===== src/rtl/keypad_pkg.sv =====
// ============================================================================
// Module : keypad_pkg
// Brief  : Shared types and constants for the 4x3 keypad scanner.
// Rev    : 1.0  initial release
// ============================================================================
`default_nettype none

package keypad_pkg;

  localparam int NCOL = 3;
  localparam int NROW = 4;
  localparam int NKEY = NROW * NCOL;

  // Snapshot bit index is row*NCOL + col.
  localparam logic [3:0] KEY_STAR   = 4'd9;
  localparam logic [3:0] KEY_HASH   = 4'd11;
  localparam logic [3:0] DIGIT_NONE = 4'hF;

  typedef enum logic [1:0] {
    ST_IDLE     = 2'd0,
    ST_CONFIRM  = 2'd1,
    ST_HELD     = 2'd2,
    ST_WAIT_REL = 2'd3
  } state_t;

  // Nibble i holds the digit printed on snapshot key i (F = not a digit).
  localparam logic [NKEY*4-1:0] DIGIT_LUT = {
    4'hF, 4'h0, 4'hF,
    4'h9, 4'h8, 4'h7,
    4'h6, 4'h5, 4'h4,
    4'h3, 4'h2, 4'h1
  };

  function automatic logic [3:0] key_digit(input logic [3:0] idx);
    logic [3:0] d;
    d = DIGIT_NONE;
    if (int'(idx) < NKEY) d = DIGIT_LUT[int'(idx)*4 +: 4];
    return d;
  endfunction

  // Index of the lowest set key; only meaningful when exactly one bit is set.
  function automatic logic [3:0] key_index(input logic [NKEY-1:0] s);
    logic [3:0] idx;
    idx = '0;
    for (int i = NKEY - 1; i >= 0; i--) begin
      if (s[i]) idx = 4'(i);
    end
    return idx;
  endfunction

endpackage

`default_nettype wire


===== src/rtl/keypad_col_scan.sv =====
// ============================================================================
// Module : keypad_col_scan
// Brief  : Column rotation, dwell timing and 12-bit row snapshot assembly.
// Rev    : 1.0  initial release
// ============================================================================
`default_nettype none

module keypad_col_scan
  import keypad_pkg::*;
#(
  parameter int SCAN_DIV = 16
) (
  input  logic            clk,
  input  logic            reset,
  input  logic [3:0]      row_n,
  output logic [2:0]      col_n,
  output logic            frame_end,
  output logic [NKEY-1:0] snapshot
);

  localparam int DW = (SCAN_DIV > 1) ? $clog2(SCAN_DIV) : 1;
  localparam logic [DW-1:0] c_DWELL_LAST = DW'(SCAN_DIV - 1);

  logic [DW-1:0]   r_dwell;
  logic [1:0]      r_col;
  logic [2:0]      r_col_n;
  logic [NKEY-1:0] r_snap;
  logic            w_dwell_last;
  logic [NKEY-1:0] w_snap;

  assign w_dwell_last = (r_dwell == c_DWELL_LAST);

  always_ff @(posedge clk) begin
    if (!reset) begin
      r_dwell <= '0;
      r_col   <= '0;
      r_col_n <= 3'b110;
      r_snap  <= '0;
    end else if (w_dwell_last) begin
      r_dwell <= '0;
      r_snap  <= w_snap;
      r_col   <= (r_col == 2'(NCOL - 1)) ? 2'd0 : r_col + 2'd1;
      r_col_n <= {r_col_n[1:0], r_col_n[2]};
    end else begin
      r_dwell <= r_dwell + DW'(1);
    end
  end

  // Live rows merged over the driven column, so the frame-end view is complete.
  always_comb begin
    w_snap = r_snap;
    for (int r = 0; r < NROW; r++) begin
      for (int c = 0; c < NCOL; c++) begin
        if (r_col == 2'(c)) w_snap[r*NCOL + c] = ~row_n[r];
      end
    end
  end

  assign col_n     = r_col_n;
  assign snapshot  = w_snap;
  assign frame_end = w_dwell_last && (r_col == 2'(NCOL - 1));

endmodule

`default_nettype wire


===== src/rtl/keypad_scanner.sv =====
// ============================================================================
// Module : keypad_scanner
// Brief  : Debounced 4x3 keypad to one-hot digit bus; optional '#' close
//          strobe enabled by defining CLOSE_KEY_EN.
// Rev    : 1.0  initial release
// ============================================================================
`default_nettype none

module keypad_scanner
  import keypad_pkg::*;
#(
  parameter int SCAN_DIV = 16,
  parameter int DEBOUNCE = 4
) (
  input  logic       clk,
  input  logic       reset,
  input  logic [3:0] row_n,
  output logic [2:0] col_n,
  output logic [9:0] tenkey,
  output logic       close
);

  localparam int CW = $clog2(DEBOUNCE + 1);
  localparam logic [CW-1:0] c_DEB = CW'(DEBOUNCE);
  localparam logic [CW-1:0] c_ONE = CW'(1);

  logic            w_frame_end;
  logic [NKEY-1:0] w_snap;

  state_t          r_state;
  logic [NKEY-1:0] r_cand;
  logic [CW-1:0]   r_cnt;
  logic [CW-1:0]   r_zero;
  logic [9:0]      r_tenkey;
  logic            r_close;

  logic            w_single;
  logic [3:0]      w_idx;
  logic [3:0]      w_digit;
  state_t          w_acc_state;
  logic [9:0]      w_acc_tenkey;
  logic            w_acc_close;
  logic [CW-1:0]   w_cnt_inc;
  logic [CW-1:0]   w_zero_inc;

  keypad_col_scan #(.SCAN_DIV(SCAN_DIV)) u_col_scan (
    .clk       (clk),
    .reset     (reset),
    .row_n     (row_n),
    .col_n     (col_n),
    .frame_end (w_frame_end),
    .snapshot  (w_snap)
  );

  // Outcome of accepting the current snapshot once it has been stable long enough.
  always_comb begin
    w_single     = (w_snap != '0) && ((w_snap & (w_snap - 12'd1)) == '0);
    w_idx        = key_index(w_snap);
    w_digit      = key_digit(w_idx);
    w_acc_state  = ST_WAIT_REL;
    w_acc_tenkey = '0;
    w_acc_close  = 1'b0;
    if (w_single && (w_idx != KEY_STAR) && (w_digit != DIGIT_NONE)) begin
      w_acc_state  = ST_HELD;
      w_acc_tenkey = 10'd1 << w_digit;
    end
`ifdef CLOSE_KEY_EN
    else if (w_single && (w_idx == KEY_HASH)) begin
      w_acc_state = ST_HELD;
      w_acc_close = 1'b1;
    end
`endif
  end

  assign w_cnt_inc  = (r_cnt  >= c_DEB) ? r_cnt  : r_cnt  + c_ONE;
  assign w_zero_inc = (r_zero >= c_DEB) ? r_zero : r_zero + c_ONE;

  always_ff @(posedge clk) begin
    if (!reset) begin
      r_state  <= ST_IDLE;
      r_cand   <= '0;
      r_cnt    <= '0;
      r_zero   <= '0;
      r_tenkey <= '0;
      r_close  <= 1'b0;
    end else begin
      r_close <= 1'b0;
      if (w_frame_end) begin
        case (r_state)
          ST_IDLE: begin
            if (w_snap != '0) begin
              r_cand <= w_snap;
              r_cnt  <= c_ONE;
              r_zero <= '0;
              if (c_ONE >= c_DEB) begin
                r_state  <= w_acc_state;
                r_tenkey <= w_acc_tenkey;
                r_close  <= w_acc_close;
              end else begin
                r_state <= ST_CONFIRM;
              end
            end
          end
          ST_CONFIRM: begin
            if (w_snap == r_cand) begin
              r_cnt <= w_cnt_inc;
              if (w_cnt_inc >= c_DEB) begin
                r_state  <= w_acc_state;
                r_tenkey <= w_acc_tenkey;
                r_close  <= w_acc_close;
                r_zero   <= '0;
              end
            end else if (w_snap == '0) begin
              r_state <= ST_IDLE;
              r_cnt   <= '0;
            end else begin
              r_cand <= w_snap;
              r_cnt  <= c_ONE;
            end
          end
          ST_HELD: begin
            if (w_snap == r_cand) begin
              r_zero <= '0;
            end else if (w_snap == '0) begin
              if (w_zero_inc >= c_DEB) begin
                r_state  <= ST_IDLE;
                r_tenkey <= '0;
                r_zero   <= '0;
                r_cnt    <= '0;
              end else begin
                r_zero <= w_zero_inc;
              end
            end else begin
              // A second key while held would otherwise alias to a ghost digit.
              r_state  <= ST_WAIT_REL;
              r_tenkey <= '0;
              r_zero   <= '0;
            end
          end
          ST_WAIT_REL: begin
            r_tenkey <= '0;
            if (w_snap == '0) begin
              if (w_zero_inc >= c_DEB) begin
                r_state <= ST_IDLE;
                r_zero  <= '0;
                r_cnt   <= '0;
              end else begin
                r_zero <= w_zero_inc;
              end
            end else begin
              r_zero <= '0;
            end
          end
          default: r_state <= ST_IDLE;
        endcase
      end
    end
  end

  assign tenkey = r_tenkey;
  assign close  = r_close;

endmodule

`default_nettype wire


===== config.mk =====
export PLATFORM = asap7
export DESIGN_NAME = keypad_scanner
export DESIGN_NICKNAME = d
export VERILOG_FILES = /design/src/rtl/keypad_pkg.sv /design/src/rtl/keypad_col_scan.sv /design/src/rtl/keypad_scanner.sv
export SDC_FILE = /design/constraint.sdc
export NUM_CORES = 1
export LEC_CHECK = 0
export BUFFER_PORTS_ARGS = -buffer_cell BUFx3_ASAP7_75t_R
export CAP_MARGIN = 20
export CORE_ASPECT_RATIO = 1.5
export CORE_MARGIN = 1.5
export CORE_UTILIZATION = 50
export CORNER = BC
export DETAILED_ROUTE_END_ITERATION = 6
export PLACE_DENSITY = 0.77
export SLEW_MARGIN = 10
export SYNTH_ARGS = -nofsm -noshare
export SYNTH_HDL_FRONTEND = slang
export SYNTH_HIERARCHICAL = 1
export SYNTH_MINIMUM_KEEP_SIZE = 0
export SYNTH_SLANG_ARGS = --single-unit

===== constraint.sdc =====
# times in ps, capacitances in fF
create_clock -name clk -period 320 [get_ports clk]
set_input_delay 32 -clock clk [delete_from_list [all_inputs] [get_ports clk]]
set_output_delay 32 -clock clk [all_outputs]
set_load 5 [all_outputs]

===== asap7_excerpts/config.mk =====
# From asap7/config.mk (excerpt)
# The design's config.mk overrides what is set with ?=.
export DONT_USE_CELLS          = *x1p*_ASAP7* *xp*_ASAP7*
export DONT_USE_CELLS          += SDF* ICG*
export PLACE_DENSITY ?= 0.60
export MIN_ROUTING_LAYER       ?= M2
export MIN_CLK_ROUTING_LAYER   ?= M4
export MAX_ROUTING_LAYER       ?= M7

===== asap7_excerpts/tech.lef =====
# From asap7/lef/asap7_tech_1x_201209.lef (excerpt)
LAYER M1
  TYPE ROUTING ;
  DIRECTION VERTICAL ;
  PITCH 0.036 ;
  WIDTH 0.018 ;
END M1
LAYER M2
  TYPE ROUTING ;
  DIRECTION HORIZONTAL ;
  WIDTH 0.018 ;
  PITCH 0.045 0.036 ;
END M2
LAYER M3
  TYPE ROUTING ;
  DIRECTION VERTICAL ;
  PITCH 0.036 ;
  WIDTH 0.018 ;
END M3
LAYER M4
  TYPE ROUTING ;
  DIRECTION HORIZONTAL ;
  PITCH 0.048 ;
  WIDTH 0.024 ;
END M4
LAYER M5
  TYPE ROUTING ;
  DIRECTION VERTICAL ;
  PITCH 0.048 ;
  WIDTH 0.024 ;
END M5
LAYER M6
  TYPE ROUTING ;
  DIRECTION HORIZONTAL ;
  PITCH 0.064 ;
  WIDTH 0.032 ;
END M6
LAYER M7
  TYPE ROUTING ;
  DIRECTION VERTICAL ;
  PITCH 0.064 ;
  WIDTH 0.032 ;
  TYPE ROUTING ;
  DIRECTION VERTICAL ;
END M7
# From asap7/lef/asap7sc7p5t_28_R_1x_220121a.lef (excerpt)
SITE asap7sc7p5t
  CLASS CORE ;
  SIZE 0.054 BY 0.270 ;
END asap7sc7p5t

===== asap7_excerpts/setRC.tcl =====
# From asap7/setRC.tcl (excerpt)
# Resistance in kohm and capacitance in fF, per um of wire. Final timing uses extracted values instead.
set_layer_rc -layer M2 -resistance 4.62311E-02 -capacitance 1.84542E-01
set_layer_rc -layer M3 -resistance 3.63251E-02 -capacitance 1.53955E-01
set_layer_rc -layer M4 -resistance 2.03083E-02 -capacitance 1.89434E-01
set_layer_rc -layer M5 -resistance 1.93005E-02 -capacitance 1.71593E-01
set_layer_rc -layer M6 -resistance 1.18619E-02 -capacitance 1.76146E-01
set_layer_rc -layer M7 -resistance 1.25311E-02 -capacitance 1.47030E-01
set_wire_rc -signal -resistance 3.23151E-02 -capacitance 1.73323E-01
set_wire_rc -clock -resistance 5.13971E-02 -capacitance 1.44549E-01

===== asap7_excerpts/cells.lib =====
/* An excerpt, not the whole library; the values are those that the flow read. It holds, for a
   selection of cell families, the type with the most instances after synthesis of the first run. It
   also covers part of the worst setup path after layout of the first run. Some of that path's arcs
   have their delay table, in full. Of an arc's conditions, only those that set its delay on the
   path are kept. Further tables are examples, with their first few index points only. All files
   have the units and conditions of the first. Everything else is left out. */
/* asap7/lib/NLDM/asap7sc7p5t_AO_RVT_FF_nldm_211120.lib.gz */
library (asap7sc7p5t_AO_RVT_FF_nldm_211120) {
  delay_model : table_lookup;
  capacitive_load_unit (1,ff);
  leakage_power_unit : "1pW";
  time_unit : "1ps";
  voltage_unit : "1V";
  nom_temperature : 0;
  nom_voltage : 0.77;
  operating_conditions (PVT_0P77V_0C) {
    process : 1;
    temperature : 0;
    voltage : 0.77;
  }
  lu_table_template (delay_template_7x7_x1) {
    variable_1 : input_net_transition;
    variable_2 : total_output_net_capacitance;
  }
  cell (AOI211x1_ASAP7_75t_R) {
    area : 0.17496;
    pin (Y) {
      direction : output;
      function : "(!A1 * !B * !C) + (!A2 * !B * !C)";
      max_capacitance : 46.08;
      timing () {
        related_pin : "B";
        timing_sense : negative_unate;
        timing_type : combinational;
        when : "(!A1 * A2 * !C)";
        cell_rise (delay_template_7x7_x1) {
          index_1 ("5, 10, 20, 40, 80, 160, 320");
          index_2 ("0.72, 1.44, 2.88, 5.76, 11.52, 23.04, 46.08");
          values ( \
            "9.34377, 12.1395, 17.6404, 28.5354, 50.2681, 93.6737, 180.503", \
            "10.4852, 13.2972, 18.8207, 29.7336, 51.4898, 94.9293, 181.749", \
            "12.3582, 15.5187, 21.1629, 32.1186, 53.8118, 97.3441, 184.162", \
            "15.0348, 18.7888, 25.3818, 36.9332, 58.7543, 102.183, 188.991", \
            "18.7279, 23.4425, 31.3286, 45.1184, 68.4211, 111.756, 198.486", \
            "24.017, 29.9978, 40.1711, 57.068, 84.7081, 131.072, 218.229", \
            "31.5209, 39.2544, 52.1239, 73.6015, 108.132, 162.845, 256.548" \
          );
        }
      }
    }
    pin (A1) {
      direction : input;
      capacitance : 0.91577;
      rise_capacitance : 0.9071;
      fall_capacitance : 0.91577;
    }
    pin (A2) {
      direction : input;
      capacitance : 0.997;
      rise_capacitance : 0.981187;
      fall_capacitance : 0.997;
    }
    pin (B) {
      direction : input;
      capacitance : 0.975073;
      rise_capacitance : 0.958762;
      fall_capacitance : 0.975073;
    }
    pin (C) {
      direction : input;
      capacitance : 1.05968;
      rise_capacitance : 1.05968;
      fall_capacitance : 1.05803;
    }
  }
}
/* asap7/lib/NLDM/asap7sc7p5t_INVBUF_RVT_FF_nldm_220122.lib.gz */
library (asap7sc7p5t_INVBUF_RVT_FF_nldm_211120) {
  cell (INVx1_ASAP7_75t_R) {
    area : 0.04374;
    leakage_power () {
      value : 32.6162;
    }
    pin (Y) {
      direction : output;
      function : "!A";
      max_capacitance : 46.08;
    }
    pin (A) {
      direction : input;
      capacitance : 0.683716;
      rise_capacitance : 0.683678;
      fall_capacitance : 0.683716;
    }
  }
}
/* asap7/lib/NLDM/asap7sc7p5t_OA_RVT_FF_nldm_211120.lib.gz */
library (asap7sc7p5t_OA_RVT_FF_nldm_211120) {
  lu_table_template (delay_template_7x7_x1) {
    variable_1 : input_net_transition;
    variable_2 : total_output_net_capacitance;
  }
  cell (OA211x2_ASAP7_75t_R) {
    area : 0.11664;
    leakage_power () {
      value : 109.87;
    }
    pin (Y) {
      direction : output;
      function : "(A1 * B * C) + (A2 * B * C)";
      max_capacitance : 92.16;
      timing () {
        related_pin : "C";
        timing_sense : positive_unate;
        timing_type : combinational;
        when : "(A1 * A2 * B)";
        cell_fall (delay_template_7x7_x1) {
          index_1 ("5, 10, 20, 40, 80, 160, 320");
          index_2 ("1.44, 2.88, 5.76, 11.52, 23.04, 46.08, 92.16");
          values ( \
            "27.1437, 30.0481, 34.6625, 42.3958, 56.3538, 83.3534, 137.074", \
            "28.6706, 31.5883, 36.2155, 43.9349, 57.895, 84.929, 138.605", \
            "31.9513, 34.8739, 39.486, 47.2416, 61.2327, 88.2592, 141.959", \
            "39.046, 41.9706, 46.5695, 54.2892, 68.2576, 95.2904, 148.977", \
            "51.105, 54.2167, 59.0118, 66.8086, 80.8461, 107.709, 161.442", \
            "68.6112, 72.0345, 77.2663, 85.5249, 99.8177, 126.838, 180.398", \
            "94.7547, 98.6063, 104.514, 113.382, 128.08, 155.176, 208.584" \
          );
        }
      }
    }
    pin (A1) {
      direction : input;
      capacitance : 0.541166;
      rise_capacitance : 0.536639;
      fall_capacitance : 0.541166;
    }
    pin (A2) {
      direction : input;
      capacitance : 0.570419;
      rise_capacitance : 0.570067;
      fall_capacitance : 0.570419;
    }
    pin (B) {
      direction : input;
      capacitance : 0.437017;
      rise_capacitance : 0.437017;
      fall_capacitance : 0.430291;
    }
    pin (C) {
      direction : input;
      capacitance : 0.447261;
      rise_capacitance : 0.447261;
      fall_capacitance : 0.439142;
    }
  }
}
/* asap7/lib/NLDM/asap7sc7p5t_SIMPLE_RVT_FF_nldm_211120.lib.gz */
library (asap7sc7p5t_SIMPLE_RVT_FF_nldm_250407) {
  lu_table_template (delay_template_7x7) {
    variable_1 : input_net_transition;
    variable_2 : total_output_net_capacitance;
  }
  cell (NAND2x1_ASAP7_75t_R) {
    area : 0.08748;
    cell_leakage_power : 73.0228;
    leakage_power () {
      value : 73.0228;
    }
    pin (Y) {
      direction : output;
      function : "(!A) + (!B)";
      max_capacitance : 46.08;
    }
    pin (A) {
      direction : input;
      capacitance : 1.07898;
      rise_capacitance : 1.07898;
      fall_capacitance : 1.04531;
    }
    pin (B) {
      direction : input;
      capacitance : 1.08055;
      rise_capacitance : 1.07894;
      fall_capacitance : 1.08055;
    }
  }
  cell (OR3x2_ASAP7_75t_R) {
    area : 0.10206;
    pin (Y) {
      direction : output;
      function : "(A) + (B) + (C)";
      max_capacitance : 92.16;
      timing () {
        related_pin : "C";
        timing_sense : positive_unate;
        timing_type : combinational;
        cell_fall (delay_template_7x7) {
          index_1 ("5, 10, 20, 40, 80, 160, 320");
          index_2 ("1.44, 2.88, 5.76, 11.52, 23.04, 46.08, 92.16");
          values ( \
            "24.4282, 27.352, 32.0677, 39.999, 54.1627, 81.231, 134.858", \
            "25.3237, 28.2422, 32.9567, 40.8896, 55.0685, 82.1443, 135.765", \
            "27.023, 29.9376, 34.6591, 42.5824, 56.7753, 83.8553, 137.487", \
            "29.9781, 32.9546, 37.7433, 45.7129, 59.8987, 86.976, 140.602", \
            "34.5943, 37.6557, 42.5685, 50.7063, 65.0995, 92.2696, 145.905", \
            "42.199, 45.4343, 50.6399, 58.895, 73.4605, 100.756, 154.493", \
            "55.0278, 58.5305, 64.044, 72.8799, 87.8003, 115.302, 169.005" \
          );
        }
      }
    }
    pin (A) {
      direction : input;
      capacitance : 0.654571;
      rise_capacitance : 0.654571;
      fall_capacitance : 0.653536;
    }
    pin (B) {
      direction : input;
      capacitance : 0.613134;
      rise_capacitance : 0.601292;
      fall_capacitance : 0.613134;
    }
    pin (C) {
      direction : input;
      capacitance : 0.643408;
      rise_capacitance : 0.630368;
      fall_capacitance : 0.643408;
    }
  }
  cell (OR4x1_ASAP7_75t_R) {
    area : 0.10206;
    cell_leakage_power : 68.2901;
    leakage_power () {
      value : 68.2901;
    }
    pin (Y) {
      direction : output;
      function : "(A) + (B) + (C) + (D)";
      max_capacitance : 46.08;
    }
    pin (A) {
      direction : input;
      capacitance : 0.65693;
      rise_capacitance : 0.65693;
      fall_capacitance : 0.65538;
    }
    pin (B) {
      direction : input;
      capacitance : 0.613645;
      rise_capacitance : 0.602144;
      fall_capacitance : 0.613645;
    }
    pin (C) {
      direction : input;
      capacitance : 0.612334;
      rise_capacitance : 0.599666;
      fall_capacitance : 0.612334;
    }
    pin (D) {
      direction : input;
      capacitance : 0.630443;
      rise_capacitance : 0.61667;
      fall_capacitance : 0.630443;
    }
  }
}
/* asap7/lib/NLDM/asap7sc7p5t_SEQ_RVT_FF_nldm_220123.lib */
library (asap7sc7p5t_SEQ_RVT_FF_nldm_220123) {
  power_lut_template (passive_power_template_7x1) {
    variable_1 : input_transition_time;
  }
  cell (DFFHQNx1_ASAP7_75t_R) {
    area : 0.2916;
    leakage_power () {
      value : 150.698;
    }
    pin (QN) {
      direction : output;
      function : "IQN";
      max_capacitance : 46.08;
    }
    pin (CLK) {
      direction : input;
      capacitance : 0.52201;
      rise_capacitance : 0.517449;
      fall_capacitance : 0.52201;
      internal_power () {
        when : "(!D * !QN)";
        fall_power (passive_power_template_7x1) {
          index_1 ("5, 10");
          values ( \
            "0.729938, 0.724046" \
          );
        }
      }
    }
    pin (D) {
      direction : input;
      capacitance : 0.62135;
      rise_capacitance : 0.62135;
      fall_capacitance : 0.619256;
    }
    ff (IQN,IQNN) {
      clocked_on : "CLK";
      next_state : "!D";
    }
  }
}

## After elaboration in Yosys (flattened, before gate mapping)

Cells that the tools add are included.

| word-level totals | value |
|---|---|
| input bits | 6 |
| output and inout port bits | 14 |
| flip-flop bits (word level) | 51 |
| word-level logic and storage cells | 126 |

| operators by class | value |
|---|---|
| reductions and logical operators | 17 |
| shifts and indexed selects | 2 |
| bitwise operators | 6 |
| magnitude comparators | 5 |
| eq/ne operators | 19 |
| add/subtract/negate cells | 5 |
| multiplexer cells | 63 |

Operator list:

| operator | count |
|---|---|
| two-way mux 10 bit | 6 |
| two-way mux 4 bit | 13 |
| indexed part select 48 x 7 -> 4 bit, first input constant | 1 |
| two-way mux 3 bit | 13 |
| two-way mux 12 bit | 3 |
| case mux 10 bit (3 select lines) | 1 |
| zero test 12 bit | 2 |
| case mux 12 bit (2 select lines) | 1 |
| case mux 3 bit (4 select lines) | 2 |
| two-way mux 2 bit | 9 |
| two-way mux 1 bit | 14 |
| inequality test 2 bit, second input constant | 7 |
| bitwise AND 12 bit | 1 |
| == test 12 bit | 1 |
| greater-or-equal comparator 3 bit, second input constant | 4 |
| AND reduction 6 bit | 2 |
| nonzero test 12 bit | 1 |
| subtractor 12 x 1 -> 12 bit, second input constant | 1 |
| left shift 1 x 4 -> 10 bit, first input constant | 1 |
| inequality test 3 bit, second input constant | 3 |
| inequality test 4 bit, second input constant | 2 |
| case mux 2 bit (4 select lines) | 1 |
| adder 3 x 1 -> 3 bit, second input constant | 2 |
| == test 2 bit, second input constant | 3 |
| 14 further kinds | 23 |

## Logic depth before layout (Yosys ltp)

Gate-level depths: netlist of the first run.

| depth | value |
|---|---|
| word-level depth | 22 |
| gate-level depth with buffers | 14 |
| mapped depth without buffers | 10 |

## Modules after synthesis

The synthesis of the first run kept the hierarchy.

Modules (own cells, without submodules):

| module | cells each | seq. area each (um^2) | times used | area each (um^2) |
|---|---|---|---|---|
| keypad_scanner | 247 | 8.456 | 1 | 30.735 |
| keypad_col_scan | 131 | 6.124 | 1 | 15.790 |

## Least setup slack after synthesis of the first run

Ideal clock, no wire load.

| timing | value |
|---|---|
| path type | reg2reg |
| start point | reg u_col_scan.r_col[0] |
| end point | reg r_tenkey[2] (netlist: tenkey[2]) |
| setup time | 15.1 ps |
| cell stages (with the launch flop) | 13 |
| period minus slack after synthesis | 315.8 ps |
| arrival | 300.7 ps |
| path slack | 4.2 ps |
| cell sequence | DFFHQNx1 INVx1 BUFx2 NAND2x1 OA21x2 BUFx4f XNOR2x2 OR4x1 OR3x2 OAI21x1 AND4x2 AND4x1 AO22x2 |

| between the ends | value |
|---|---|
| elaborated cells on any way between the ends | 53 |

RTL lines:

| item | line | source |
|---|---|---|
| start: declaration | keypad_col_scan.sv:25 | `logic [1:0] r_col;` |
| start signal: assignment | keypad_col_scan.sv:42 | `r_col <= (r_col == 2'(NCOL - 1)) ? 2'd0 : r_col + 2'd1;` |
| == test 2 x 1 -> 1 bit (*) | keypad_col_scan.sv:54 | `if (r_col == 2'(c)) w_snap[r*NCOL + c] = ~row_n[r];` |
| two-way mux 1 bit (*) | keypad_col_scan.sv:54 |  |
| via w_snap[4] | keypad_scanner.sv:28 | `logic [NKEY-1:0] w_snap;` |
| two-way mux 4 bit (5 in a row) | keypad_pkg.sv:46 | `if (s[i]) idx = 4'(i);` |
| indexed part select 48 x 7 -> 4 bit / less-than comparator 4 bit (equally long branches) | keypad_pkg.sv:37 | `if (int'(idx) < NKEY) d = DIGIT_LUT[int'(idx)*4 +: 4];` |
| two-way mux 4 bit | keypad_pkg.sv:37 |  |
| inequality test 4 bit | keypad_scanner.sv:63 | `if (w_single && (w_idx != KEY_STAR) && (w_digit != DIGIT_NONE)) begin` |
| logical AND 1 bit | keypad_scanner.sv:63 |  |
| two-way mux 10 bit | keypad_scanner.sv:63 |  |
| two-way mux 10 bit | keypad_scanner.sv:107 | `if (w_cnt_inc >= c_DEB) begin` |
| two-way mux 10 bit | keypad_scanner.sv:105 | `if (w_snap == r_cand) begin` |
| case mux 10 bit (3 select lines) | keypad_scanner.sv:89 | `case (r_state)` |
| end signal: assignment | keypad_scanner.sv:97 | `r_tenkey <= w_acc_tenkey;` |
| end signal: assignment | keypad_scanner.sv:109 | `r_tenkey <= w_acc_tenkey;` |
| end: declaration | keypad_scanner.sv:34 | `logic [9:0] r_tenkey;` |

The timed path passes the listed nets; every way through them passes the cells marked *. The select of a mux whose other input is x is not followed.
A chain may end at the register's enable or synchronous reset.

## Worst setup path after layout of the first run

| timing | value |
|---|---|
| start point | reg u_col_scan.r_col[0] |
| end point | reg r_state[0] |

| between the ends | value |
|---|---|
| elaborated cells on any way between the ends | 54 |

RTL lines:

| item | line | source |
|---|---|---|
| == test 2 x 1 -> 1 bit (*) | keypad_col_scan.sv:54 |  |
| two-way mux 1 bit (*) | keypad_col_scan.sv:54 |  |
| via w_snap[7] | keypad_scanner.sv:28 |  |
| two-way mux 4 bit (8 in a row) | keypad_pkg.sv:46 |  |
| indexed part select 48 x 7 -> 4 bit / less-than comparator 4 bit (equally long branches) | keypad_pkg.sv:37 |  |
| two-way mux 4 bit | keypad_pkg.sv:37 |  |
| inequality test 4 bit | keypad_scanner.sv:63 |  |
| logical AND 1 bit | keypad_scanner.sv:63 |  |
| two-way mux 1 bit | keypad_scanner.sv:63 |  |
| two-way mux 2 bit | keypad_scanner.sv:107 |  |
| two-way mux 2 bit | keypad_scanner.sv:105 |  |
| case mux 2 bit (4 select lines) | keypad_scanner.sv:89 |  |
| end signal: assignment | keypad_scanner.sv:96 | `r_state <= w_acc_state;` |
| end signal: assignment | keypad_scanner.sv:108 | `r_state <= w_acc_state;` |
| end: declaration | keypad_scanner.sv:30 | `state_t r_state;` |

Marked as above.

## Cells and area after synthesis of the first run, for the excerpt's cell types

Cells by type:

| cell type | count | area (um^2) |
|---|---|---|
| DFFHQNx1 | 50 | 14.580 |
| INVx1 | 47 | 2.056 |
| NAND2x1 | 33 | 2.887 |
| OA211x2 | 32 | 3.732 |
| OR4x1 | 20 | 2.041 |
| AOI211x1 | 3 | 0.525 |
| OR3x2 | 2 | 0.204 |
| types not in the excerpt (33) | 191 | 20.499 |
| all cells | 378 | 46.525 |

## Slew, load and delay along the final worst setup path of the first run

Loads are pin plus wire capacitance. Wire resistance can move a delay away from a plain table lookup.

| start of the path | value |
|---|---|
| path type | reg2reg |
| launch clock arrival | 45.1 ps |

Arcs:

| cell type | arc | transitions | input wire delay (ps) | input transition (ps) | fanout | load capacitance (fF) | arc delay (ps) |
|---|---|---|---|---|---|---|---|
| DFFHQNx1 | CLK->QN | rise->rise | 0.0 | 24.4 | 3 | 2.60 | 46.4 |
| INVx1 | A->Y | rise->fall | 0.1 | 24.4 | 7 | 5.52 | 21.7 |
| NAND2x1 | A->Y | fall->rise | 0.6 | 32.6 | 4 | 3.42 | 24.1 |
| OA21x2 | A2->Y | rise->rise | 0.2 | 30.0 | 7 | 6.28 | 28.5 |
| XNOR2x2 | A->Y | rise->fall | 0.6 | 24.0 | 2 | 1.52 | 29.0 |
| OR4x1 | A->Y | fall->fall | 0.1 | 8.9 | 1 | 0.96 | 23.4 |
| OR3x2 | C->Y | fall->fall | 0.1 | 11.1 | 2 | 1.95 | 26.5 |
| BUFx3 | A->Y | fall->fall | 0.1 | 11.5 | 5 | 4.48 | 17.2 |
| AND2x2 | B->Y | fall->fall | 0.2 | 11.3 | 1 | 0.68 | 14.8 |
| OA21x2 | A2->Y | fall->fall | 0.0 | 6.0 | 2 | 1.52 | 17.3 |
| OA211x2 | C->Y | fall->fall | 0.1 | 8.5 | 1 | 1.03 | 27.4 |
| AOI211x1 | B->Y | fall->rise | 0.1 | 10.0 | 1 | 0.86 | 11.0 |

| end of the path | value |
|---|---|
| arrival | 334.7 ps |
| data required time | 351.4 ps |
| path slack | 16.7 ps |

==> key figures, run 1 <==
Floorplan
  – Initial Util: 51.2%
  – Row Count: 43
  – Total die area: ~160 sq um
  – Core Area: 90.9 sq um
  – Die X: 10.9 um
  – # IOs: 20
  – Die Span Y: 14.8 um

Clock network
  – Clk Latency, worst-skew pair: 45 ps
  – Clock Tree Buf Depth: 2
  – H-tree levels: 2
  – Postcts setup bufs: 0
  – Clock-pin slew of the registers on the worst-case setup and hold paths: 24 ps
  – CTS Hold Bufs: 0
  – CTS tree: built
  – Clk sinks: 50
  – CTS resizes: 0
  – CTS Buf Count: 5
  – CTS Root Cell: BUFx4

Timing
  – Setup TNS: 0 ps
  – Rel. slew slack: between 70% and 80%
  – Worst Tran Pin Value: 81.3 ps
  – Setup violators final: 0
  – Clock Skew: ~3.9 ps
  – Final Max Slew Viols: 0
  – RSZ-0062 raised after global routing: false
  – Fin crit period: slightly above 300 ps
  – Max Fclk: about 3300 MHz
  – Final Cycle Share: 94.8%
  – Hold violation count in the final report: 0

Worst setup path
  – Worst-case register-to-register setup slack: 17 ps
  – Setup crit start kind: flip-flop
  – CP Capture Type: flip-flop
  – Reg2Reg Depth: 11
  – CP required: 351 ps
  – Crit path kind: reg2reg
  – Crit Reg-Reg Startpoint: u_col_scan/r_col[0]
  – Worst-path fanout max: 7
  – Reg2reg end: r_state[0]
  – Worst setup startpoint: u_col_scan/r_col[0]
  – Worst Setup EP: r_state[0]
  – Arr. time, crit path: between 300 and 400 ps

Global route
  – M2 Use GR: about an eighth
  – GR Util All Layers: 6.38%
  – GR Layer Usage M3: around 15%
  – Vias in the first global route: 3,081
  – Grt peak-use layer: M3
  – M4 Usage GRT: 1.63%
  – Overflow after GRT: 0
  – Pin count of the biggest net entering global routing: 44
  – First-pass GRT wire length: around 1400 um

Synth
  – Area contributors post-synth: DFFHQNx1 31%, OA211x2 8.0%, NAND2x1 6.2%, OA21x2 5.9%, INVx1 4.4%
  – Cell accounting for the most synthesized area: DFFHQNx1
  – Syn Inst Count: 378
  – Ys async rst share: 0%
  – Synth Cell Area: 46.5 sq um
  – Ys flop type: DFFHQNx1
  – Post-synth top area share: 31.3%
  – Mapped Avg Cell Area: 0.123 sq um
  – Synth unique cells: 40
  – Syn nets: 384
  – Flops & latches, synth: 50
  – Sequential element share of the synthesized area: around a third
  – Yosys warning count: 33

Detailed routing
  – Routed Antenna Nets: 0
  – Initial DRT Pass Iterations: 4
  – Vias per cell: 6.90
  – Vias: 3,335
  – Routed wire length: 836 um
  – Residual DRC count: 0
  – WL/cell: ~1.7 um
  – Drt initial violations: 75

Cells and area
  – # diodes: 0
  – Share of layout cells above drive strength 1: 39.5%
  – Layout fillers: 490
  – Final Net Count: roughly 400
  – Area Growth Syn to Fin: 9.75%
  – Register area: 14.6 sq um
  – Area of the multi-input gates: 27.7 sq um

Power
  – Worst VDD drop: 4.12 mV
  – Pwr dens: 8560 mW/mm^2
  – Lkg Pwr: between 30 and 40 nW
  – Total Power: 437 uW

Outcome
  – Outcome: finished clean

Worst hold path
  – Hold crit path type: in2reg

Placement
  – Placer Congestion: 0.572
  – Hpwl dp: 636 um
  – IO buf count: 18

Job
  – Max-cap viol count: 0
==> critical path: stages (launching register included) <==
cell and delay [ps]:
DFFHQNx1 46, INVx1 22, NAND2x1 24, OA21x2 28
XNOR2x2 29, OR4x1 23, OR3x2 27, BUFx3 17
AND2x2 15, OA21x2 17, OA211x2 27, AOI211x1 11
==> cells by family after synthesis <==
group	count (synthesis)	share of synthesized area, %
simple gates	131	26.9
compound gates	108	26.4
buf+inv	70	9.12
flops	50	31.3
xor+xnor	16	5.55
fa+ha+maj	2	0.564
other cells	1	0.0940
==> routing by layer <==
metal / routed length (um) / part of all wire (%)
M2: 283 / 34
M3: 477 / 57
M4: 49 / 5.9
M5: 26 / 3.1
M6: 0 / 0
M7: 0 / 0
==> final cells by class <==
cell class | count | area share [%]
flip-flops and latches | 50 | 28.6
inverters | 47 | 4.03
clock inverters | 2 | 0.857
clock buffers | 6 | 1.46
multi-input cells | 257 | 54.2
tie cells | 1 | 0.0857
well taps | 86 | 4.91
repair buffers | 34 | 5.94
==> cell usage in the layout (no fill, tap or decap), types with 5 or more instances in the layout <==
| master | netlist | final |
|---|---|---|
| AO22x2 | 7 | 7 |
| OA211x2 | 32 | 32 |
| OR4x1 | 20 | 20 |
| NOR2x1 | 15 | 15 |
| OR2x2 | 6 | 6 |
| AND2x2 | 19 | 19 |
| OAI21x1 | 5 | 5 |
| AOI21x1 | 7 | 7 |
| DFFHQNx1 | 50 | 50 |
| XNOR2x2 | 11 | 11 |
| INVx1 | 47 | 47 |
| BUFx3 | 4 | 33 |
| NAND2x1 | 33 | 33 |
| AO21x1 | 20 | 20 |
| BUFx4 | 0 | 5 |
| AND3x1 | 10 | 10 |
| OA21x2 | 27 | 27 |
| OR3x1 | 8 | 8 |
==> stage by stage <==
step                      hold WS (ps)  util (%)  setup slack (ps)  cells  cell area [sq um]
after floorplan                   41.1         -              4.16    378               46.5
after global placement            45.3      54.9              22.9    475               49.9
after detailed placement          45.5      54.9              20.9    475               49.9
after CTS                         4.73      56.2              21.6    483               51.1
after global routing              3.95      56.2              10.7    483               51.1
final                             4.81      56.2              16.7    483               51.1
==> state kept, by name, indices dropped and copies added, names as in the netlist <==
name / flops
r_cand: 12
r_zero: 2
u_col_scan/col_n: 3
r_cnt: 3
r_state: 2
u_col_scan/r_col: 2
u_col_scan/r_dwell: 4
tenkey: 10
u_col_scan/r_snap: 12
==> where the power goes <==
group | leakage (nW) | switching [mW] | internal [mW] | total [mW]
sequential | 8.15 | 0.00262 | 0.236 | 0.238
clock | 0.801 | 0.0854 | 0.0651 | 0.151
combinational | 27.3 | 0.0266 | 0.0214 | 0.0481
total | 36.2 | 0.115 | 0.322 | 0.437
==> synth_stat cells (5+ instances only) <==
| library cell | instances |
|---|---|
| BUFx2 | 12 |
| DFFHQNx1 | 50 |
| XNOR2x2 | 11 |
| AO22x2 | 7 |
| OAI21x1 | 5 |
| OR4x1 | 20 |
| OA211x2 | 32 |
| AND3x1 | 10 |
| AND2x2 | 19 |
| NOR2x1 | 15 |
| INVx1 | 47 |
| OR3x1 | 8 |
| NAND2x1 | 33 |
| AO21x1 | 20 |
| OR2x2 | 6 |
| AOI21x1 | 7 |
| OA21x2 | 27 |
| BUFx6f | 5 |
==> worst min path at each step <==
stage | start | to | slack (ps) | cells after the start
6_report | row_n[3] | u_col_scan/r_snap[10] | 5 | 3
3_3_place_gp | u_col_scan/r_dwell[3] | u_col_scan/r_dwell[3] | 45 | 2
5_1_grt | row_n[3] | u_col_scan/r_snap[10] | 4 | 3
4_1_cts | row_n[3] | u_col_scan/r_snap[10] | 5 | 3
2_1_floorplan | row_n[3] | u_col_scan/r_snap[10] | 41 | 2
3_5_place_dp | tenkey[0] | tenkey[0] | 46 | 2
(Power assumes the default switching activity.)
==> inputs of run 2 (changes only) <==
--- a/config.mk
+++ b/config.mk
@@ -9,13 +9,11 @@
 export CAP_MARGIN = 20
 export CORE_ASPECT_RATIO = 1.5
 export CORE_MARGIN = 1.5
-export CORE_UTILIZATION = 50
+export CORE_UTILIZATION = 35
 export CORNER = BC
 export DETAILED_ROUTE_END_ITERATION = 6
-export PLACE_DENSITY = 0.77
+export PLACE_DENSITY = 0.58
 export SLEW_MARGIN = 10
 export SYNTH_ARGS = -nofsm -noshare
 export SYNTH_HDL_FRONTEND = slang
-export SYNTH_HIERARCHICAL = 1
-export SYNTH_MINIMUM_KEEP_SIZE = 0
 export SYNTH_SLANG_ARGS = --single-unit
==> constraint.sdc (replaced) <==
# times in ps, capacitances in fF
create_clock -name clk -period 305 [get_ports clk]
set_input_delay 30.5 -clock clk [delete_from_list [all_inputs] [get_ports clk]]
set_output_delay 30.5 -clock clk [all_outputs]
set_load 5 [all_outputs]
==> run 2 against run 1 <==
  * Sequential share of layout area shrank 5.2 points
  * Via count grew 26%
  * Maximum frequency grew 0.80%
  * First-iteration DRC count grew 63%
  * Area after synthesis grew 21%
  * Hold slack gained 13 ps
  * Register-to-register slack lost 13 ps
  * Power grew 4.5%
  * Cell count grew 21%
  * Critical endpoint is now r_cand[10]
  * Largest cell class unchanged
==> key figures, run 2 <==
Outcome
  – Outcome: finished clean

Power
  – Worst VDD drop: 2.91 mV (-29%)
  – Switching Share: 28.9% (+2.7 points)
  – Lkg Pwr: 44.2 nW (+22%)
  – Pwr dens: 7310 mW/mm^2 (-15%)
  – Reg power frac: 54.3% (-0.3 points)
  – Internal: 325 uW (+0.70%)
  – Sw power: 132 uW (+15%)
  – Comb pwr share: 13.2% (+2.2 points)
  – Clock network power share: 32.4% (-2.0 points)

Cells and area
  – Area Growth Syn to Fin: 10.9%
  – # diodes: 0 (unchanged)
  – Most frequent cells in the layout: 50 x DFFHQNx1, 44 x BUFx3, 39 x NAND2x1
  – Layout fillers: 836 (+71%)
  – Final Util: 39.3% (-17 points)
  – Final Net Count: 477 (+19%)
  – Area of the multi-input gates: 36.4 sq um (+32%)
  – Share of layout cells above drive strength 1: 40.9% (+1.3 points)
  – Post-Layout Cell Count: 586 (+21%)
  – Most common cell after layout, fill and taps aside: DFFHQNx1
  – Register area: 14.6 sq um (unchanged)

Clock network
  – H-tree levels: 2 (unchanged)
  – CTS tree: built
  – CTS Hold Bufs: 0 (unchanged)
  – Clock Tree Buf Depth: 2 (unchanged)
  – CTS Buf Count: 5 (unchanged)
  – Clk Latency, worst-skew pair: 47 ps (about the same)
  – Clock-pin slew of the registers on the worst-case setup and hold paths: 25 ps (about the same)
  – Clk sinks: 50 (unchanged)
  – CTS Root Cell: BUFx4

Timing
  – Clock Skew: 4.01 ps (+0.0892 ps)
  – Rel. slew slack: 74.1% (-0.52 points)
  – Post-route setup slack: 4.09 ps (-12.6 ps)
  – Hold Slack: 17.7 ps (+12.8 ps)
  – Max Fclk: 3320 MHz (+0.80%)
  – Hold violation count in the final report: 0 (unchanged)
  – Final Cycle Share: 98.7% (+3.9 points)
  – Setup violators final: 0 (unchanged)
  – Fin crit period: 301 ps (-2.40 ps)
  – Final Max Slew Viols: 0 (unchanged)
  – RSZ-0062 raised after global routing: true
  – Worst Tran Pin Value: 82.9 ps (+1.65 ps)

Floorplan
  – Die Span Y: 18.5 um (+25%)
  – Core Area: 159 sq um (+75%)
  – Row Count: 57 (+33%)
  – Die X: 13.4 um (+23%)
  – Total die area: 248 sq um (+54%)
  – Initial Util: 35.5% (-16 points)
  – # IOs: 20 (unchanged)

Synth
  – Ys flop type: DFFHQNx1
  – Flops & latches, synth: 50 (unchanged)
  – Cell accounting for the most synthesized area: DFFHQNx1
  – Most frequent cells after synthesis: 50 x DFFHQNx1, 40 x NAND2x1, 36 x OA211x2, 35 x INVx1, 27 x AO21x1
  – Synth Cell Area: 56.3 sq um (+21%)
  – Syn Inst Count: 441 (+17%)
  – Simple-Gate Fraction of Synth Area: 28.9% (+2.0 points)
  – Area share of fa/ha/maj cells after synthesis: 0.233% (-0.33 points)
  – Area contributors post-synth: DFFHQNx1 26%, OA211x2 7.5%, NAND2x1 6.2%, AO21x1 4.2%, AND2x2 3.6%
  – Top-count cell post-synth: DFFHQNx1
  – Post-synthesis xor/xnor area fraction: 3.99% (-1.6 points)
  – Ys async rst share: 0% (unchanged)
  – Synth unique cells: 55 (+38%)
  – Area fraction in compound gates after synthesis: 31.4% (+5.0 points)
  – Mapped Avg Cell Area: 0.128 sq um (+3.7%)
  – Sequential element share of the synthesized area: 25.9% (-5.4 points)
  – Post-synth top area share: 25.9% (-5.4 points)
  – Yosys warning count: 1 (-97%)
  – Main combinational cell family by area after synthesis: compound AO/OA/AOI/OAI gates
  – Syn nets: 447 (+16%)

Placement
  – Hpwl dp: 991 um (+56%)
  – IO buf count: 18 (unchanged)
  – Placer Congestion: 0.561 (-1.8%)
  – DP Worst Slack: -1.02 ps (-21.9 ps)
  – Placed cell count: 567 (+19%)

Global route
  – Pin count of the biggest net entering global routing: 39 (-11%)
  – Overflow after GRT: 0 (unchanged)
  – GR Util All Layers: 6.30% (-0.090 points)
  – M2 Use GR: 11.8% (-0.18 points)
  – GR Layer Usage M3: 15.8% (+0.73 points)
  – M4 Usage GRT: 0.750% (-0.88 points)
  – Vias in the first global route: 3,886 (+26%)
  – Grt peak-use layer: M3
  – First-pass GRT wire length: 2010 um (+45%)

Detailed routing
  – Routed Antenna Nets: 0 (unchanged)
  – Vias: 4,205 (+26%)
  – Routed wire length: 1300 um (+56%)
  – Initial DRT Pass Iterations: 4 (unchanged)
  – Drt initial violations: 122 (+63%)
  – Residual DRC count: 0 (unchanged)
  – Vias per cell: 7.18 (+3.9%)
  – WL/cell: 2.23 um (+29%)

Worst hold path
  – Hold crit path type: in2reg
  – Worst Hold End: u_col_scan.r_dwell[3]
  – Min-Delay Path Depth: 2 (-1)
  – Worst Hold Launch: reset

Worst setup path
  – Setup crit start kind: flip-flop
  – Worst setup startpoint: u_col_scan.r_col[1]
  – Reg2Reg Depth: 12 (+1)
  – Worst-case register-to-register setup slack: 4 ps (-13 ps)
  – Crit path kind: reg2reg
  – Top cell by count, worst path: BUFx6f
  – CP Capture Type: flip-flop
  – Critical Path Max Stage Delay: 50 ps (+4 ps)
  – CP required: 351 ps (about the same)
  – Cell Chain, Critical Path: BUFx10, BUFx6f, NAND2x2, AO33x2, AO221x1, AOI211x1, AND5x2, AND3x2, OR4x1, BUFx6f, NAND2x1, OA211x2
  – Arr. time, crit path: 347 ps (+12 ps)
  – Crit Reg-Reg Startpoint: u_col_scan.r_col[1]
  – Worst-path fanout max: 24 (+17)
  – Crit-path slowest cell: DFFHQNx1
  – Reg2reg end: r_cand[10]

Job
  – Max-cap viol count: 0 (unchanged)
-- run 2: changes by cell type after synthesis, moves of 10 or more --
cell	change
OR4x1	-10
OAI22x1	+10
OR3x1	+11
OA21x2	-14
INVx1	-12
AND3x1	+13
-- run 2: cell families after synthesis --
group	Yosys count
buffers and inverters	68
and+or+nand+nor	166
DFF	50
AOI/OAI and AO/OA	141
xor gates and xnor gates	14
adders and majority gates	1
other	1
-- run 2: metal layers --
layer	routed length [um]	share of wire (%)
M2	445	34
M6	0	0
M7	0	0
M5	20	1.5
M3	788	60
M4	49	3.8
-- run 2: repair_timing --
action	CTS	global route
setup endpoints to repair	4	20
setup buffers	1	8
hold endpoints to repair	0	0
gates resized for setup	2	13
gates cloned	0	2
pin swaps	0	19
-- run 2: worst max path at each step --
stage	to	slack [ps]	cells past startpoint
after floorplan	tenkey[0]	4	11
after CTS	tenkey[3]	0.4	10
final	r_cand[10]	4	12
after detailed placement	tenkey[3]	-1	10
after global placement	tenkey[3]	2	10
after global routing	r_cand[11]	-3	12
-- run 2: worst max-delay path, delay by kind of cell (launching register included) --
kind                   cells  cell delay [ps]
AND/OR/NAND/NOR            5               92
AO/OA/AOI/OAI              4               91
buffers and inverters      3               57
flip-flops                 1               50
-- run 2: per-stage QoR --
stage	setup TNS, ps	cell area [sq um]	power, mW
4_1_cts	0	60.9	0.456
5_1_grt	-13.2	62.4	0.468
6_report	0	62.4	0.457
3_3_place_gp	0	59.9	0.315
3_5_place_dp	-2.26	59.9	0.316
2_1_floorplan	0	56.3	0.308
-- run 2: cell type report --
type | count | area share (%)
clock buffer | 5 | 0.817
clock inverter | 3 | 0.560
inverter | 37 | 3.11
multi-input combinational | 322 | 58.3
sequential | 50 | 23.4
tap | 114 | 5.32
tie | 1 | 0.0701
timing repair buffer | 54 | 8.43
-- run 2: power groups by stage --
stage | Combinational (mW) | Clock, mW | Sequential [mW]
global route | 0.0627 | 0.157 | 0.248
CTS | 0.0576 | 0.150 | 0.248
global placement | 0.0571 | 0 | 0.258
finish | 0.0604 | 0.148 | 0.248
detailed placement | 0.0575 | 0 | 0.258
floorplan | 0.0502 | 0 | 0.258
==> inputs of run 3 (changes only) <==
--- a/config.mk
+++ b/config.mk
@@ -9,10 +9,10 @@
 export CAP_MARGIN = 20
 export CORE_ASPECT_RATIO = 1.5
 export CORE_MARGIN = 1.5
-export CORE_UTILIZATION = 35
+export CORE_UTILIZATION = 31
 export CORNER = BC
 export DETAILED_ROUTE_END_ITERATION = 6
-export PLACE_DENSITY = 0.58
+export PLACE_DENSITY = 0.53
 export SLEW_MARGIN = 10
 export SYNTH_ARGS = -nofsm -noshare
 export SYNTH_HDL_FRONTEND = slang
==> run 3 against run 2 <==
  * Utilization down 3.8 points
  * Cell count up 0.85%
  * Global-route usage down 0.55 points
  * First-iteration DRC count down 27%
  * Setup slack better by 0.82 ps
  * Sequential power about the same
  * Clock power up 24%
  * Non-clock buffer count down 1
  * Critical path depth down 1
==> key figures, run 3 (synthesized netlist as in run 2, its figures left out) <==
Worst setup path
  – Arr. time, crit path: 333 ps (-14 ps)
  – Crit-path slowest cell: DFFHQNx1
  – Crit Reg-Reg Startpoint: u_col_scan.r_col[1]
  – Critical Path Max Stage Delay: 45 ps (-6 ps)
  – Setup crit start kind: flip-flop
  – Crit path kind: reg2reg
  – Top cell by count, worst path: AO32x1
  – CP required: 338 ps (-13 ps)
  – Worst setup startpoint: u_col_scan.r_col[1]
  – Cell Chain, Critical Path: BUFx10, CKINVDCx8, AO32x1, OR2x4, NAND2x2, OR4x1, BUFx3, AO32x1, INVx1, OR4x2, OAI22x1
  – CP Capture Type: flip-flop
  – Worst-path fanout max: 24 (unchanged)

Clock network
  – Clk sinks: 50 (unchanged)
  – CTS tree: built
  – Clock Tree Buf Depth: 2 (unchanged)
  – Clock-pin slew of the registers on the worst-case setup and hold paths: 25 ps (about the same)
  – CTS Buf Count: 5 (unchanged)
  – H-tree levels: 2 (unchanged)
  – Clk Latency, worst-skew pair: 46 ps (about the same)
  – CTS Root Cell: BUFx4
  – CTS Hold Bufs: 0 (unchanged)

Global route
  – GR Util All Layers: 5.75% (-0.55 points)
  – Vias in the first global route: 3,896 (+0.26%)
  – Pin count of the biggest net entering global routing: 39 (unchanged)
  – First-pass GRT wire length: 2030 um (+0.75%)
  – Overflow after GRT: 0 (unchanged)

Power
  – Switching Share: 26.0% (-2.9 points)
  – Reg power frac: 50.6% (-3.7 points)
  – Internal: 363 uW (+12%)
  – Clock network power share: 37.4% (+5.0 points)
  – Lkg Pwr: 44.3 nW (+0.23%)
  – Sw power: 127 uW (-3.4%)
  – Pwr dens: 7780 mW/mm^2 (+6.3%)
  – Comb pwr share: 12.0% (-1.2 points)
  – Worst VDD drop: 6.13 mV (+110%)

Cells and area
  – Area Growth Syn to Fin: 12.0%
  – Most frequent cells in the layout: 50 x DFFHQNx1, 48 x BUFx3, 39 x NAND2x1
  – Final Util: 35.5% (-3.8 points)
  – Area of the multi-input gates: 36.5 sq um (+0.12%)
  – Register area: 14.6 sq um (unchanged)
  – Design area: 63.0 sq um (+0.98%)
  – Layout fillers: 875 (+4.7%)
  – Post-Layout Cell Count: 591 (+0.85%)
  – # diodes: 0 (unchanged)
  – Share of layout cells above drive strength 1: 40.6% (-0.34 points)
  – Final Net Count: 476 (-0.21%)
  – Most common cell after layout, fill and taps aside: DFFHQNx1

Timing
  – Clock Skew: 3.77 ps (-0.236 ps)
  – Fin crit period: 300 ps (-0.822 ps)
  – Worst Tran Pin Value: 82.9 ps (-0.0613 ps)
  – Setup violators final: 0 (unchanged)
  – Max Fclk: 3330 MHz (+0.27%)
  – RSZ-0062 raised after global routing: false
  – Hold violation count in the final report: 0 (unchanged)
  – Setup TNS: 0 ps (unchanged)
  – Rel. slew slack: 74.1% (about the same)
  – Final Cycle Share: 98.4% (-0.27 points)
  – Post-route setup slack: 4.91 ps (+0.822 ps)
  – Final Max Slew Viols: 0 (unchanged)

Outcome
  – Outcome: finished clean

Placement
  – DP Worst Slack: -2.19 ps (-1.16 ps)
  – Hpwl dp: 1010 um (+1.7%)
  – IO buf count: 18 (unchanged)
  – Area after DPL: 60.3 sq um (+0.73%)
  – Placer Congestion: 0.570 (+1.5%)
  – Placed cell count: 576 (+1.6%)

Detailed routing
  – Vias: 4,221 (+0.38%)
  – WL M3: 772 um (-2.0%)
  – WL/cell: 2.26 um (+1.4%)
  – Max layer used: M5
  – Vias per cell: 7.14 (-0.47%)
  – Routed Antenna Nets: 0 (unchanged)
  – Drt initial violations: 89 (-27%)
  – Initial DRT Pass Iterations: 4 (unchanged)
  – Routed wire length: 1330 um (+2.3%)
  – Wl on M2: 454 um (+2.0%)
  – Residual DRC count: 0 (unchanged)
  – M4 WL: 58 um (+18%)

Worst hold path
  – Worst Hold Launch: reset
  – Hold crit path type: in2reg

Floorplan
  – Initial Util: 31.7% (-3.8 points)
  – Die X: 14.0 um (+4.9%)
  – Core Area: 178 sq um (+12%)
  – Total die area: 273 sq um (+10%)
  – # IOs: 20 (unchanged)
  – Die Span Y: 19.5 um (+5.2%)
  – Row Count: 60 (+5.3%)

Job
  – Max-cap viol count: 0 (unchanged)
[run 3: area by class of cell]
cell class                      count  share of cell area, %
Multi-Input combinational cell    322                   57.8
Sequential cell                    50                   23.1
Timing Repair Buffer               53                   7.79
Tap cell                          120                   5.55
Inverter                           37                   3.45
Clock buffer                        6                   1.50
Clock inverter                      2                  0.671
Tie cell                            1                 0.0694
[run 3: critical path: cells and delay by family, from the launching register on]
kind / cells / cell delay (ps)
DFF: 1 / 45
AOI/OAI and AO/OA: 3 / 68
and+or+nand+nor: 4 / 100
buffers and inverters: 4 / 64
[run 3: worst paths after layout]
path                      endpoint  slack (ps)  cells past startpoint
min reg2reg              tenkey[8]          36                      1
max                      tenkey[1]           5                     11
max reg2reg              tenkey[1]           5                     11
min          u_col_scan.r_dwell[2]          16                      2
[run 3: through the flow]
step           hold WS [ps]  total power, mW
2_1_floorplan          34.5            0.308
3_3_place_gp           35.3            0.316
3_5_place_dp           35.6            0.316
4_1_cts                18.2            0.493
5_1_grt                18.2            0.504
6_report               15.9            0.490
[run 3: timing repair]
action                                  4_1_cts  5_1_grt
endpoints found under the setup margin       10       14
cloned                                        1        0
setup buffers                                 1        5
resized for setup                             3        8
pin swaps                                     1        4
[run 3: per-layer routing]
metal | GRT usage (%) | vias to the layer above
M7 | 0 | -
M6 | 0 | 0
M5 | 1.79 | 0
M4 | 0.710 | 33
M3 | 14.0 | 183
M2 | 10.9 | 2334
M1 | - | 1671
[run 3: power by group through the flow]
stage / combinational, mW / sequential, mW / clock (mW)
2_1_floorplan: 0.0502 / 0.258 / 0
3_3_place_gp: 0.0576 / 0.258 / 0
3_5_place_dp: 0.0581 / 0.258 / 0
4_1_cts: 0.0581 / 0.248 / 0.187
5_1_grt: 0.0608 / 0.248 / 0.194
6_report: 0.0587 / 0.248 / 0.183
